<file path="src/rtl/alu_pkg.sv">
// alu_pkg: shared types for the ALU datapath and its BCD adjust path
package alu_pkg;
   typedef enum logic [2:0] {OP_SUM = 3'd0, OP_AND = 3'd1, OP_OR = 3'd2, OP_EOR = 3'd3, OP_SHR = 3'd4} alu_op_t;
   typedef enum logic [1:0] {IDLE, DADJ, DONE} alu_state_t;
   typedef enum logic [1:0] {A_HOLD = 2'd0, A_SYS = 2'd1, A_ZERO = 2'd2, A_KEEP = 2'd3} a_sel_t;
   typedef enum logic [1:0] {B_HOLD = 2'd0, B_DB = 2'd1, B_NDB = 2'd2, B_ADL = 2'd3} b_sel_t;
endpackage

</file>
<file path="src/rtl/alu_datapath_if.sv">
// alu_datapath_if: bus, control and status signals of the ALU datapath
interface alu_datapath_if #(parameter int WIDTH = 8);
   logic [WIDTH-1:0] systemBus_IN, dataBus_IN, addressLow_IN;
   logic [1:0] a_load_SEL, b_load_SEL;
   logic [2:0] op_IN;
   logic carry_FLAG_IN, decimal_EN, start_IN;
   logic busy_OUT, done_OUT;
   logic [WIDTH-1:0] hold_REG_OUT, a_REG_OUT, b_REG_OUT;
   logic carry_FLAG_OUT, overflow_FLAG_OUT, negative_FLAG_OUT, zero_FLAG_OUT;
   modport master (
      output systemBus_IN, dataBus_IN, addressLow_IN, a_load_SEL, b_load_SEL, op_IN,
             carry_FLAG_IN, decimal_EN, start_IN,
      input  busy_OUT, done_OUT, hold_REG_OUT, a_REG_OUT, b_REG_OUT,
             carry_FLAG_OUT, overflow_FLAG_OUT, negative_FLAG_OUT, zero_FLAG_OUT
   );
   modport slave (
      input  systemBus_IN, dataBus_IN, addressLow_IN, a_load_SEL, b_load_SEL, op_IN,
             carry_FLAG_IN, decimal_EN, start_IN,
      output busy_OUT, done_OUT, hold_REG_OUT, a_REG_OUT, b_REG_OUT,
             carry_FLAG_OUT, overflow_FLAG_OUT, negative_FLAG_OUT, zero_FLAG_OUT
   );
endinterface

</file>
<file path="src/rtl/alu_datapath_bcd_adjust.sv">
// bcd_adjust: decimal correction of a binary sum, nibbles rippling low to high
module bcd_adjust #(parameter int WIDTH = 8) (
   input  logic [WIDTH-1:0]   sum,
   input  logic [WIDTH/4-1:0] nib_c,
   output logic [WIDTH-1:0]   adj,
   output logic               carry
);
   logic [4:0] v;
   logic c;
   // the incoming adjust carry is folded in before the >9 test so 0x99+1 wraps to 0x00
   always_comb begin
      adj = '0;
      c = 1'b0;
      v = '0;
      for (int n = 0; n < WIDTH/4; n++) begin
         v = {1'b0, sum[4*n +: 4]} + {4'b0, c};
         v = v + ((v > 5'd9 || nib_c[n]) ? 5'd6 : 5'd0);
         adj[4*n +: 4] = v[3:0];
         c = v[4];
      end
      carry = c;
   end
endmodule

</file>
<file path="src/rtl/alu_datapath.sv">
// alu_datapath: A/B operand registers, ALU, hold register and flags with start/done handshake
module alu_datapath
   import alu_pkg::*;
#(
   parameter int WIDTH = 8,
   parameter bit DECIMAL_EN = 1'b1
) (
   input  logic phi2,
   input  logic reset_N,
   alu_datapath_if.slave bus
);
   localparam int NW = (WIDTH / 4 > 0) ? WIDTH / 4 : 1;
   alu_state_t state;
   alu_op_t op;
   a_sel_t a_sel;
   b_sel_t b_sel;
   logic [WIDTH-1:0] a_reg, b_reg, hold, res, adj;
   logic [WIDTH:0] sum;
   logic [NW-1:0] nib_c, nib_c_r;
   logic c_flag, v_flag, n_flag, z_flag, busy, done;
   logic is_sum, res_c, res_v, dec, adj_c;
   assign op = alu_op_t'(bus.op_IN);
   assign a_sel = a_sel_t'(bus.a_load_SEL);
   assign b_sel = b_sel_t'(bus.b_load_SEL);
   assign is_sum = !(op inside {OP_AND, OP_OR, OP_EOR, OP_SHR});
   assign sum = {1'b0, a_reg} + {1'b0, b_reg} + {{WIDTH{1'b0}}, bus.carry_FLAG_IN};
   assign res = op == OP_AND ? a_reg & b_reg :
                op == OP_OR  ? a_reg | b_reg :
                op == OP_EOR ? a_reg ^ b_reg :
                op == OP_SHR ? {bus.carry_FLAG_IN, a_reg[WIDTH-1:1]} : sum[WIDTH-1:0];
   assign res_c = is_sum ? sum[WIDTH] : (op == OP_SHR) && a_reg[0];
   assign res_v = is_sum && (a_reg[WIDTH-1] == b_reg[WIDTH-1]) && (res[WIDTH-1] != a_reg[WIDTH-1]);
   assign dec = DECIMAL_EN && bus.decimal_EN && is_sum;
   generate
      if (DECIMAL_EN) begin : g_bcd
         // carry out of nibble g is the carry into bit 4g+4, recovered from sum ^ a ^ b
         for (genvar g = 0; g < NW; g++) begin : g_nc
            if (g == NW - 1) begin : g_top
               assign nib_c[g] = sum[WIDTH];
            end else begin : g_mid
               assign nib_c[g] = sum[4*g+4] ^ a_reg[4*g+4] ^ b_reg[4*g+4];
            end
         end
         bcd_adjust #(.WIDTH(WIDTH)) u_bcd (.sum(hold), .nib_c(nib_c_r), .adj(adj), .carry(adj_c));
      end else begin : g_nobcd
         assign nib_c = '0;
         assign adj = hold;
         assign adj_c = 1'b0;
      end
   endgenerate
   always_ff @(posedge phi2 or negedge reset_N) begin
      if (!reset_N) begin
         state <= IDLE;
         a_reg <= '0;
         b_reg <= '0;
         hold <= '0;
         nib_c_r <= '0;
         {c_flag, v_flag, n_flag, z_flag, busy, done} <= '0;
      end else begin
         if (state != DADJ) begin
            a_reg <= a_sel == A_SYS ? bus.systemBus_IN : a_sel == A_ZERO ? '0 : a_reg;
            b_reg <= b_sel == B_DB ? bus.dataBus_IN : b_sel == B_NDB ? ~bus.dataBus_IN :
                     b_sel == B_ADL ? bus.addressLow_IN : b_reg;
         end
         done <= 1'b0;
         busy <= 1'b0;
         if (state == DADJ) begin
            hold <= adj;
            c_flag <= c_flag | adj_c;
            done <= 1'b1;
            state <= DONE;
         end else if (bus.start_IN) begin
            hold <= res;
            c_flag <= res_c;
            v_flag <= res_v;
            n_flag <= res[WIDTH-1];
            z_flag <= res == '0;
            nib_c_r <= nib_c;
            busy <= dec;
            done <= !dec;
            state <= dec ? DADJ : DONE;
         end else begin
            state <= IDLE;
         end
      end
   end
   assign bus.busy_OUT = busy;
   assign bus.done_OUT = done;
   assign bus.hold_REG_OUT = hold;
   assign bus.a_REG_OUT = a_reg;
   assign bus.b_REG_OUT = b_reg;
   assign bus.carry_FLAG_OUT = c_flag;
   assign bus.overflow_FLAG_OUT = v_flag;
   assign bus.negative_FLAG_OUT = n_flag;
   assign bus.zero_FLAG_OUT = z_flag;
endmodule

</file>
<file path="src/flat_wrapper.sv">
// flat-port wrapper written by rule: the top's interface ports become plain ports
module alu_datapath_flat import alu_pkg::*;
#(
   parameter int WIDTH = 8,
   parameter bit DECIMAL_EN = 1'b1
)
  (phi2, reset_N, bus_systemBus_IN, bus_dataBus_IN, bus_addressLow_IN, bus_a_load_SEL, bus_b_load_SEL, bus_op_IN, bus_carry_FLAG_IN, bus_decimal_EN, bus_start_IN, bus_busy_OUT, bus_done_OUT, bus_hold_REG_OUT, bus_a_REG_OUT, bus_b_REG_OUT, bus_carry_FLAG_OUT, bus_overflow_FLAG_OUT, bus_negative_FLAG_OUT, bus_zero_FLAG_OUT);
  alu_datapath_if #(.WIDTH(WIDTH)) bus_i ();
  input  logic phi2;
  input  logic reset_N;
  input wire logic [$bits(bus_i.systemBus_IN)-1:0] bus_systemBus_IN;
  input wire logic [$bits(bus_i.dataBus_IN)-1:0] bus_dataBus_IN;
  input wire logic [$bits(bus_i.addressLow_IN)-1:0] bus_addressLow_IN;
  input wire logic [$bits(bus_i.a_load_SEL)-1:0] bus_a_load_SEL;
  input wire logic [$bits(bus_i.b_load_SEL)-1:0] bus_b_load_SEL;
  input wire logic [$bits(bus_i.op_IN)-1:0] bus_op_IN;
  input wire logic [$bits(bus_i.carry_FLAG_IN)-1:0] bus_carry_FLAG_IN;
  input wire logic [$bits(bus_i.decimal_EN)-1:0] bus_decimal_EN;
  input wire logic [$bits(bus_i.start_IN)-1:0] bus_start_IN;
  output wire logic [$bits(bus_i.busy_OUT)-1:0] bus_busy_OUT;
  output wire logic [$bits(bus_i.done_OUT)-1:0] bus_done_OUT;
  output wire logic [$bits(bus_i.hold_REG_OUT)-1:0] bus_hold_REG_OUT;
  output wire logic [$bits(bus_i.a_REG_OUT)-1:0] bus_a_REG_OUT;
  output wire logic [$bits(bus_i.b_REG_OUT)-1:0] bus_b_REG_OUT;
  output wire logic [$bits(bus_i.carry_FLAG_OUT)-1:0] bus_carry_FLAG_OUT;
  output wire logic [$bits(bus_i.overflow_FLAG_OUT)-1:0] bus_overflow_FLAG_OUT;
  output wire logic [$bits(bus_i.negative_FLAG_OUT)-1:0] bus_negative_FLAG_OUT;
  output wire logic [$bits(bus_i.zero_FLAG_OUT)-1:0] bus_zero_FLAG_OUT;
  assign bus_i.systemBus_IN = bus_systemBus_IN;
  assign bus_i.dataBus_IN = bus_dataBus_IN;
  assign bus_i.addressLow_IN = bus_addressLow_IN;
  assign bus_i.a_load_SEL = bus_a_load_SEL;
  assign bus_i.b_load_SEL = bus_b_load_SEL;
  assign bus_i.op_IN = bus_op_IN;
  assign bus_i.carry_FLAG_IN = bus_carry_FLAG_IN;
  assign bus_i.decimal_EN = bus_decimal_EN;
  assign bus_i.start_IN = bus_start_IN;
  assign bus_busy_OUT = bus_i.busy_OUT;
  assign bus_done_OUT = bus_i.done_OUT;
  assign bus_hold_REG_OUT = bus_i.hold_REG_OUT;
  assign bus_a_REG_OUT = bus_i.a_REG_OUT;
  assign bus_b_REG_OUT = bus_i.b_REG_OUT;
  assign bus_carry_FLAG_OUT = bus_i.carry_FLAG_OUT;
  assign bus_overflow_FLAG_OUT = bus_i.overflow_FLAG_OUT;
  assign bus_negative_FLAG_OUT = bus_i.negative_FLAG_OUT;
  assign bus_zero_FLAG_OUT = bus_i.zero_FLAG_OUT;
  alu_datapath #(.WIDTH(WIDTH), .DECIMAL_EN(DECIMAL_EN)) u_core (.phi2(phi2), .reset_N(reset_N), .bus(bus_i));
endmodule
</file>
<file path="config.mk">
export PLATFORM = ihp-sg13g2
export DESIGN_NAME = alu_datapath_flat
export DESIGN_NICKNAME = d
export VERILOG_FILES = /design/src/rtl/alu_pkg.sv /design/src/rtl/alu_datapath_if.sv /design/src/rtl/alu_datapath_bcd_adjust.sv /design/src/rtl/alu_datapath.sv /design/src/flat_wrapper.sv
export SDC_FILE = /design/constraint.sdc
export NUM_CORES = 1
export LEC_CHECK = 0
export BUFFER_PORTS_ARGS = -buffer_cell sg13g2_buf_2
export CAP_MARGIN = 25
export CELL_PAD_IN_SITES_DETAIL_PLACEMENT = 1
export CELL_PAD_IN_SITES_GLOBAL_PLACEMENT = 1
export CORE_ASPECT_RATIO = 1.4
export CORE_MARGIN = 25
export CORE_UTILIZATION = 39
export DETAILED_ROUTE_END_ITERATION = 7
export GPL_TIMING_DRIVEN = 0
export PLACE_DENSITY_LB_ADDON = 0.1
export RECOVER_POWER = 25
export SYNTH_ARGS = -nofsm -noshare
export SYNTH_HDL_FRONTEND = slang
export SYNTH_SLANG_ARGS = --single-unit
export TNS_END_PERCENT = 10
</file>
<file path="constraint.sdc">
create_clock -name phi2 -period 1.6 [get_ports phi2]
set_input_delay 0.16 -clock phi2 [delete_from_list [all_inputs] [get_ports phi2]]
set_output_delay 0.16 -clock phi2 [all_outputs]
set_load 0.02 [all_outputs]
</file>
==> results of run 1 <==
path summary, 6_finish.rpt:
| kind | depth (start not counted) | startpoint | slack [ps] | end |
|---|---|---|---|---|
| setup / recovery | 11 | u_core.bus.a_REG_OUT[1] | -170 | u_core.bus.zero_FLAG_OUT |
| hold / removal | 3 | bus_decimal_EN | 90 | u_core.state[0] |
| setup reg to reg | 11 | u_core.bus.a_REG_OUT[1] | -170 | u_core.bus.zero_FLAG_OUT |
| hold reg to reg | 2 | u_core.bus.overflow_FLAG_OUT | 290 | u_core.bus.overflow_FLAG_OUT |
| max in group asynchronous | 4 | reset_N | 710 | u_core.bus.b_REG_OUT[1] |
| min in group asynchronous | 2 | reset_N | 310 | u_core.bus.hold_REG_OUT[4] |
critical path, delay by kind of cell, from the launching register on:
| family | cells | cell delay (ps) |
|---|---|---|
| simple gates | 3 | 260 |
| flops | 1 | 240 |
| mux | 1 | 200 |
| compound gates | 5 | 680 |
| buf+inv | 2 | 280 |
Yosys cell counts:
master / n / area share
and3_1: 2 / 0.0047
a21oi_1: 22 / 0.037
nor3_1: 9 / 0.015
dfrbpq_1: 32 / 0.29
nor2_2: 3 / 0.0060
buf_8: 9 / 0.039
a21o_2: 1 / 0.0027
a22oi_1: 20 / 0.040
o21ai_1: 65 / 0.11
and2_1: 10 / 0.017
nor4_1: 3 / 0.0060
nor2b_1: 6 / 0.010
buf_2: 1 / 0.0017
nand2_1: 55 / 0.074
xnor2_1: 12 / 0.032
mux2_1: 14 / 0.047
buf_4: 3 / 0.0081
nand3b_1: 2 / 0.0047
and4_2: 1 / 0.0030
nand2b_1: 10 / 0.017
xor2_1: 4 / 0.011
inv_1: 19 / 0.019
or3_2: 1 / 0.0027
mux2_2: 4 / 0.015
nor2_1: 28 / 0.038
nand3_1: 13 / 0.022
buf_16: 1 / 0.0084
a221oi_1: 9 / 0.024
nand4_1: 5 / 0.010
and4_1: 1 / 0.0027
buf_1: 30 / 0.040
or2_1: 4 / 0.0067
or2_2: 3 / 0.0060
a21o_1: 13 / 0.031
state kept, by name (all words and copies together) (netlist names):
name                          flops
u_core.bus.a_REG_OUT              8
u_core.bus.b_REG_OUT              8
u_core.bus.hold_REG_OUT           8
u_core.nib_c_r                    2
u_core.bus.carry_FLAG_OUT         1
u_core.bus.done_OUT               1
u_core.bus.negative_FLAG_OUT      1
u_core.bus.overflow_FLAG_OUT      1
u_core.bus.zero_FLAG_OUT          1
u_core.state                      1
power by group:
| part | switching (W) | total, W | internal (W) |
|---|---|---|---|
| clock network | 0.000230 | 0.000485 | 0.000255 |
| registers | 0.0000665 | 0.00130 | 0.00124 |
| logic | 0.000606 | 0.00112 | 0.000511 |
cell type report:
type	instances	area, um2	share of cell area
Timing Repair Buffer	124	1190	0.177
Sequential cell	32	1580	0.236
Buffer	40	412	0.0615
Multi-Input combinational cell	320	3230	0.483
Inverter	19	103	0.0154
Clock buffer	16	181	0.0271
metal layers:
layer / share of wire / up-vias / global-route usage
Metal2: 0.57 / 1574 / 0.215
Metal5: 0.00073 / - / 0
Metal1: - / 1733 / -
Metal3: 0.38 / 131 / 0.106
Metal4: 0.053 / 2 / 0.00592
logic make-up after synthesis:
logic type      synth area share
mux                       0.0618
flops                      0.290
buf+inv                    0.117
xor+xnor                  0.0430
compound gates             0.244
simple gates               0.245
metrics by stage:
| stage | area (um2) | util | hold WS, ps | setup slack [ps] |
|---|---|---|---|---|
| global route | 6700 | 0.498 | 65.8 | -271 |
| finish | 6700 | 0.498 | 91.1 | -169 |
| global placement | 5940 | 0.441 | 279 | -349 |
| floorplan | 5410 | - | 253 | -45.8 |
| CTS | 6550 | 0.487 | 78.1 | -122 |
| detailed placement | 6160 | 0.458 | 278 | -579 |
repair_timing:
action / 4_1_cts / 5_1_grt
resized for setup: 21 / 10
pin swaps: 10 / 15
setup buffers: 15 / 21
endpoints found under the setup margin: 9 / 9
==> key figures, run 1 <==
GRT
  • Largest net degree at the start of global routing: 9
  • GRT Total Usage: 0.0787
  • Antenna violations before repair: 0
  • Grt ovf: 0
  • Vias in the first global route: 3345
  • First-pass GRT wire length: 24.3 mm

STA
  • Minimum clock period: 1770 ps
  • Fin Clk Skew: 8.40 ps
  • Slew at the pin closest to its max-slew limit: 310 ps
  • Final Setup Violations: 6
  • Fmax achieved: 565 MHz
  • Final hold violation count: 0
  • Final slew viol count: 0
  • Tcrit/Tclk final: 1.11
  • Max-fanout violation count: 0
  • Worst slew margin: 0.876
  • Setup TNS: -705 ps
  • Final WS setup: -169 ps
  • Unrepaired setup endpoints after global routing: true

Pwr
  • Power per cell area: 434 nW/um2
  • Power consumption: 0.00291 W
  • Lkg Pwr: 401 nW
  • Peak supply drop: 3.27 mV

Drt
  • Residual DRC: 0
  • Metal4 WL: 869 um
  • Vias: 3440
  • Vias/cell: 6.24
  • Starting DRT DRC Count: 163
  • Wire length on Metal2: 9.28 mm
  • DR pass1 iterations: 5
  • Drt wl/cell: 29.8 um
  • Metal3 Wirelength: 6.26 mm
  • Routed WL: 16.4 mm
  • Antenna-violating nets left: 0

Die
  • Die span in y: 189 um
  • Initial Util: 0.402
  • DIE AREA: 28300 um2
  • Core Area: 13500 um2
  • Row cnt: 36
  • Chip width: 149 um
  • Top Ports: 66
  • Tap cells: 0

Worst setup path
  • Crit path max fanout: 4
  • CP Capture Type: register
  • CP Launch Type: register
  • Cell Chain, Critical Path: a22oi_1, a21o_2, a22oi_1, buf_4, nor2_2, nor2_2, mux2_2, a221oi_1, buf_2, and3_1, a21o_1
  • Setup CP Type: register to register
  • Critical Path Max Stage Delay: 240 ps
  • Worst path arrival time: 1880 ps
  • CP required: 1710 ps
  • CP max stage cell: dfrbpq_2

Synth
  • Sequential share of the synthesized area: 0.290
  • Yosys warns: 1
  • Syn Inst Count: 415
  • Mapped Area: 5410 um2
  • Syn nets: 451
  • Avg Cell Area, Syn: 13.0 um2
  • Seq cells post-synth: 32
  • Library cells used by synthesis: 34

Clock tree
  • CTS sink count: 32
  • CTS tree: built
  • Clock Tree Root: buf_4
  • CTS Hold Bufs: 0
  • Clock latency at the later pin of the worst-skew pair: 230 ps
  • Clk pin slew, worst setup/hold paths: 40 ps
  • Num CTS Buffers: 9
  • H-tree depth: 3
  • CTS max path bufs: 2

Status
  • Failing checks: setup timing
  • Result of the run: complete, but fails checks

Finish
  • Share of post-route cells with drive strength above 1: 0.205
  • Fin cells: 551
  • Commonest cells after routing, fill and taps aside: buf_1, buf_2, o21ai_1, nand2_1, nor2_1
  • Fillers: 1031
  • Most common cell after layout, fill and taps aside: buf_1
  • Diode count: 0
  • Synthesis-to-layout area growth: 23.9%
  • Post-layout nets: 582

Place
  • Final GP Congestion: 0.499
  • HPWL Detailed: 12.8 mm
  • Placed cells: 503
  • IO Port Bufs: 58

Run
  • Max-cap violation count: 0

Hold path
  • Hold Crit Class: primary input to register
(Power assumes the default switching activity.)
==> inputs of run 2 (changes only) <==
Settings changed: BUFFER_PORTS_ARGS -buffer_cell sg13g2_buf_2 to not set, CAP_MARGIN 25 to 20, CORE_UTILIZATION 39 to 44, CTS_CLUSTER_DIAMETER set to 80, DONT_BUFFER_PORTS set to 1.
==> key figures, run 2 (synthesis gave the netlist of run 1 again) <==
STA
  • Max-fanout violation count: 0
  • Final Setup Violations: 8
  • Minimum clock period: 1880 ps
  • Worst slew margin: 0.869
  • Final WS setup: -281 ps
  • Fmax achieved: 531 MHz
  • Hold WS: 26.1 ps
  • Final hold violation count: 0
  • Tcrit/Tclk final: 1.18
  • Setup TNS: -1490 ps
  • Final slew viol count: 0
  • Fin Clk Skew: 9.30 ps
  • Unrepaired setup endpoints after global routing: true
  • Slew at the pin closest to its max-slew limit: 329 ps

GRT
  • GR Util Metal4: 0.00156
  • Metal2 capacity usage during global routing: 0.215
  • GRT Total Usage: 0.0776
  • Vias in the first global route: 3079
  • Grt Metal3 use: 0.105
  • Largest net degree at the start of global routing: 33
  • Antenna violations before repair: 0
  • Grt ovf: 0
  • First-pass GRT wire length: 22.1 mm
  • Gr busiest metal: Metal2

Finish
  • Area occupied by multi-input gates: 3240 um2
  • Fin cells: 477
  • Commonest cells after routing, fill and taps aside: buf_1, o21ai_1, nand2_1, nor2_1, dfrbpq_1
  • Fillers: 901
  • Post-layout nets: 508
  • Register area: 1580 um2
  • Synthesis-to-layout area growth: 12.0%
  • Most common cell after layout, fill and taps aside: buf_1
  • Share of post-route cells with drive strength above 1: 0.119
  • Diode count: 0

Clock tree
  • CTS tree: built
  • Clock latency at the later pin of the worst-skew pair: 230 ps
  • CTS max path bufs: 2
  • Clk pin slew, worst setup/hold paths: 50 ps
  • Clock Tree Root: buf_4
  • CTS sink count: 32
  • Num CTS Buffers: 9
  • H-tree depth: 3

Status
  • Failing checks: setup timing
  • Result of the run: complete, but fails checks

Pwr
  • Power per cell area: 457 nW/um2
  • Peak supply drop: 4.15 mV
  • Lkg Pwr: 353 nW

Die
  • Top Ports: 66
  • DIE AREA: 26000 um2
  • Core Area: 12000 um2
  • Die span in y: 181 um
  • Row cnt: 34
  • Initial Util: 0.452
  • Tap cells: 0
  • Chip width: 144 um

Drt
  • Starting DRT DRC Count: 185
  • Routed WL: 14.6 mm
  • DR pass1 iterations: 5
  • Vias: 3144
  • Drt wl/cell: 30.7 um
  • Residual DRC: 0
  • Antenna-violating nets left: 0
  • Vias/cell: 6.59

Worst setup path
  • CP required: 1710 ps
  • CP Capture Type: register
  • Setup CP Type: register to register
  • CP Launch Type: register
  • Crit path max fanout: 5
  • Worst path arrival time: 1990 ps

Place
  • IO Port Bufs: 0
  • Final GP Congestion: 0.519
  • HPWL Detailed: 11.7 mm
  • Dpl ws: -818 ps
  • Placed cells: 440

Run
  • Max-cap violation count: 0

Hold path
  • Hold Crit Class: primary input to async pin
## run 2: cell types whose count changed in the layout (fill, tap and decap cells not counted), sizes merged
cell         delta
buf            -76
dlygate4sd3     +2
## run 2: per-layer routing
metal	up-vias	wire length, um	share of wire
Metal1	1597	-	-
Metal3	72	5670	0.39
Metal4	0	475	0.032
Metal5	-	0	0
Metal2	1475	8500	0.58
## run 2: worst paths after layout
| check | endpoint | cells after the start | start | slack, ps |
|---|---|---|---|---|
| hold reg to reg | u_core.bus.hold_REG_OUT[0] | 2 | u_core.bus.hold_REG_OUT[0] | 360 |
| max in group asynchronous | u_core.bus.b_REG_OUT[0] | 1 | reset_N | 1030 |
| min in group phi2 | u_core.state[0] | 2 | bus_decimal_EN | 30 |
| hold / removal | u_core.bus.b_REG_OUT[5] | 0 | reset_N | 30 |
| setup / recovery | u_core.bus.zero_FLAG_OUT | 13 | u_core.bus.a_REG_OUT[0] | -280 |
| setup reg to reg | u_core.bus.zero_FLAG_OUT | 13 | u_core.bus.a_REG_OUT[0] | -280 |
## run 2: area by class of cell
cell class                 count  share of cell area
buffer                        44              0.0872
clock buffer                  16              0.0300
multi-input combinational    320               0.535
timing repair buffer          46              0.0701
inverter                      19              0.0171
sequential                    32               0.261
## run 2: per-stage QoR
stage | utilization | total power, W | cell area [um2]
2_1_floorplan | - | 0.00199 | 5410
3_3_place_gp | 0.452 | 0.00216 | 5410
5_1_grt | 0.506 | 0.00292 | 6050
6_report | 0.506 | 0.00277 | 6050
3_5_place_dp | 0.467 | 0.00221 | 5590
4_1_cts | 0.500 | 0.00275 | 5990
## run 2: critical path, stage by stage (launching register included)
cell and delay, ps:
dfrbpq_2 240, buf_16 100, o21ai_1 90, a21o_2 150, a22oi_1 140, buf_4 160, buf_16 80, nor2_2 40
nor2_2 60, mux2_2 200, a221oi_1 160, buf_2 140, and3_1 120, a21o_1 100
## run 2: what timing repair did
item,in CTS,in global routing
hold buffers,0,2
endpoints found under the setup margin,8,9
pin swaps,11,11
gates resized for setup,14,10
endpoints found under the hold margin,0,6
setup buffers,16,4
gates cloned,0,0
## run 2: where the power goes
group	internal, W	switching (W)
registers	0.00124	0.000144
logic	0.000424	0.000478
clock network	0.000255	0.000225
total	0.00192	0.000848
==> inputs of run 3 (changes only) <==
Settings changed: SKIP_LAST_GASP set to 1.
==> key figures, run 3 (synthesis gave the netlist of run 1 again) <==
Drt
  • Vias: 3142
  • Vias/cell: 6.57
  • Antenna-violating nets left: 0
  • Starting DRT DRC Count: 181
  • Routed WL: 14.6 mm
  • Drt wl/cell: 30.5 um
  • DR pass1 iterations: 5
  • Residual DRC: 0

Pwr
  • Power per cell area: 457 nW/um2
  • Lkg Pwr: 352 nW
  • Peak supply drop: 4.14 mV

Worst setup path
  • CP Capture Type: register
  • CP required: 1710 ps
  • Setup CP Type: register to register
  • Critical Path Max Stage Delay: 240 ps
  • CP Launch Type: register
  • Worst path arrival time: 1990 ps
  • CP max stage cell: dfrbpq_2
  • Cell Chain, Critical Path: buf_16, o21ai_1, a21o_2, a22oi_1, buf_4, buf_16, nor2_2, nor2_2, mux2_2, a221oi_1, buf_2, and3_1, a21o_1
  • Crit path max fanout: 5

Clock tree
  • CTS tree: built
  • Clock latency at the later pin of the worst-skew pair: 230 ps
  • H-tree depth: 3
  • Clock Tree Root: buf_4
  • CTS max path bufs: 2
  • CTS sink count: 32
  • Clk pin slew, worst setup/hold paths: 50 ps
  • Num CTS Buffers: 9

GRT
  • First-pass GRT wire length: 22.2 mm
  • GRT Total Usage: 0.0778
  • Vias in the first global route: 3077
  • Antenna violations before repair: 0
  • Largest net degree at the start of global routing: 33
  • Grt ovf: 0

Run
  • Max-cap violation count: 0

Finish
  • Diode count: 0
  • Commonest cells after routing, fill and taps aside: buf_1, o21ai_1, nand2_1, nor2_1, dfrbpq_1
  • Most common cell after layout, fill and taps aside: buf_1
  • Share of post-route cells with drive strength above 1: 0.117
  • Post-layout nets: 509
  • Synthesis-to-layout area growth: 12.0%
  • Fillers: 903

Die
  • Row cnt: 34
  • Top Ports: 66
  • Die span in y: 181 um
  • Initial Util: 0.452
  • Chip width: 144 um
  • DIE AREA: 26000 um2
  • Core Area: 12000 um2
  • Tap cells: 0

STA
  • Max-fanout violation count: 0
  • Final hold violation count: 0
  • Fmax achieved: 531 MHz
  • Final Setup Violations: 8
  • Final slew viol count: 0
  • Final WS setup: -283 ps
  • Fin Clk Skew: 9.07 ps
  • Unrepaired setup endpoints after global routing: true
  • Setup TNS: -1740 ps
  • Tcrit/Tclk final: 1.18
  • Minimum clock period: 1880 ps
  • Worst slew margin: 0.888
  • Slew at the pin closest to its max-slew limit: 280 ps

Status
  • Failing checks: setup timing
  • Result of the run: complete, but fails checks

Place
  • Final GP Congestion: 0.519
  • Dpl ws: -818 ps
  • IO Port Bufs: 0
  • HPWL Detailed: 11.7 mm

Hold path
  • Hold Crit Class: primary input to async pin
## run 3: per-layer routing
layer,global-route usage,vias up,wire length [um]
Metal4,0.000519,0,844
Metal3,0.104,106,5640
Metal2,0.218,1439,8110
Metal1,-,1597,-
Metal5,0,-,0
## run 3: where the power goes
part | internal, W | switching (W)
Sequential | 0.00124 | 0.000144
Combinational | 0.000424 | 0.000475
Clock | 0.000255 | 0.000226
## run 3: area by class of cell
cell class | instances | area (um2) | area share
buffer | 44 | 528 | 0.0872
clock buffer | 16 | 181 | 0.0300
inverter | 19 | 103 | 0.0171
multi-input combinational | 320 | 3230 | 0.534
sequential | 32 | 1580 | 0.261
timing repair buffer | 47 | 432 | 0.0713
## run 3: worst max-delay path, delay by kind of cell, from the launching register on
kind	cells	cell delay [ps]
buf+inv	4	470
mux	1	200
compound gates	5	640
simple gates	3	230
flops	1	240
## run 3: per-stage QoR
| stage | hold slack (ps) | utilization | total power, W | area, um2 | std cells |
|---|---|---|---|---|---|
| after global routing | -0.735 | 0.506 | 0.00292 | 6050 | 478 |
| after CTS | 13.8 | 0.500 | 0.00275 | 5980 | 472 |
| after detailed placement | 261 | 0.467 | 0.00221 | 5590 | 440 |
| final | 24.8 | 0.506 | 0.00276 | 6050 | 478 |
| after floorplan | 253 | - | 0.00199 | 5410 | 415 |
| after global placement | 260 | 0.452 | 0.00216 | 5410 | 415 |
## run 3: worst paths after layout
| path | start | endpoint | slack [ps] | cells past startpoint |
|---|---|---|---|---|
| worst max register to register | u_core.bus.a_REG_OUT[0] | u_core.bus.zero_FLAG_OUT | -280 | 13 |
| min in group phi2 | bus_decimal_EN | u_core.state[0] | 30 | 2 |
| worst max-delay path | u_core.bus.a_REG_OUT[0] | u_core.bus.zero_FLAG_OUT | -280 | 13 |
| max in group asynchronous | reset_N | u_core.bus.b_REG_OUT[0] | 1030 | 1 |
| worst min register to register | u_core.bus.hold_REG_OUT[0] | u_core.bus.hold_REG_OUT[0] | 360 | 2 |
| worst min-delay path | reset_N | u_core.bus.b_REG_OUT[5] | 20 | 0 |
## run 3: timing repair
item,4_1_cts,5_1_grt
pin swaps,8,7
setup buffers,16,5
setup endpoints to repair,8,9
endpoints found under the hold margin,0,6
hold buffers,0,2
resized for setup,13,10
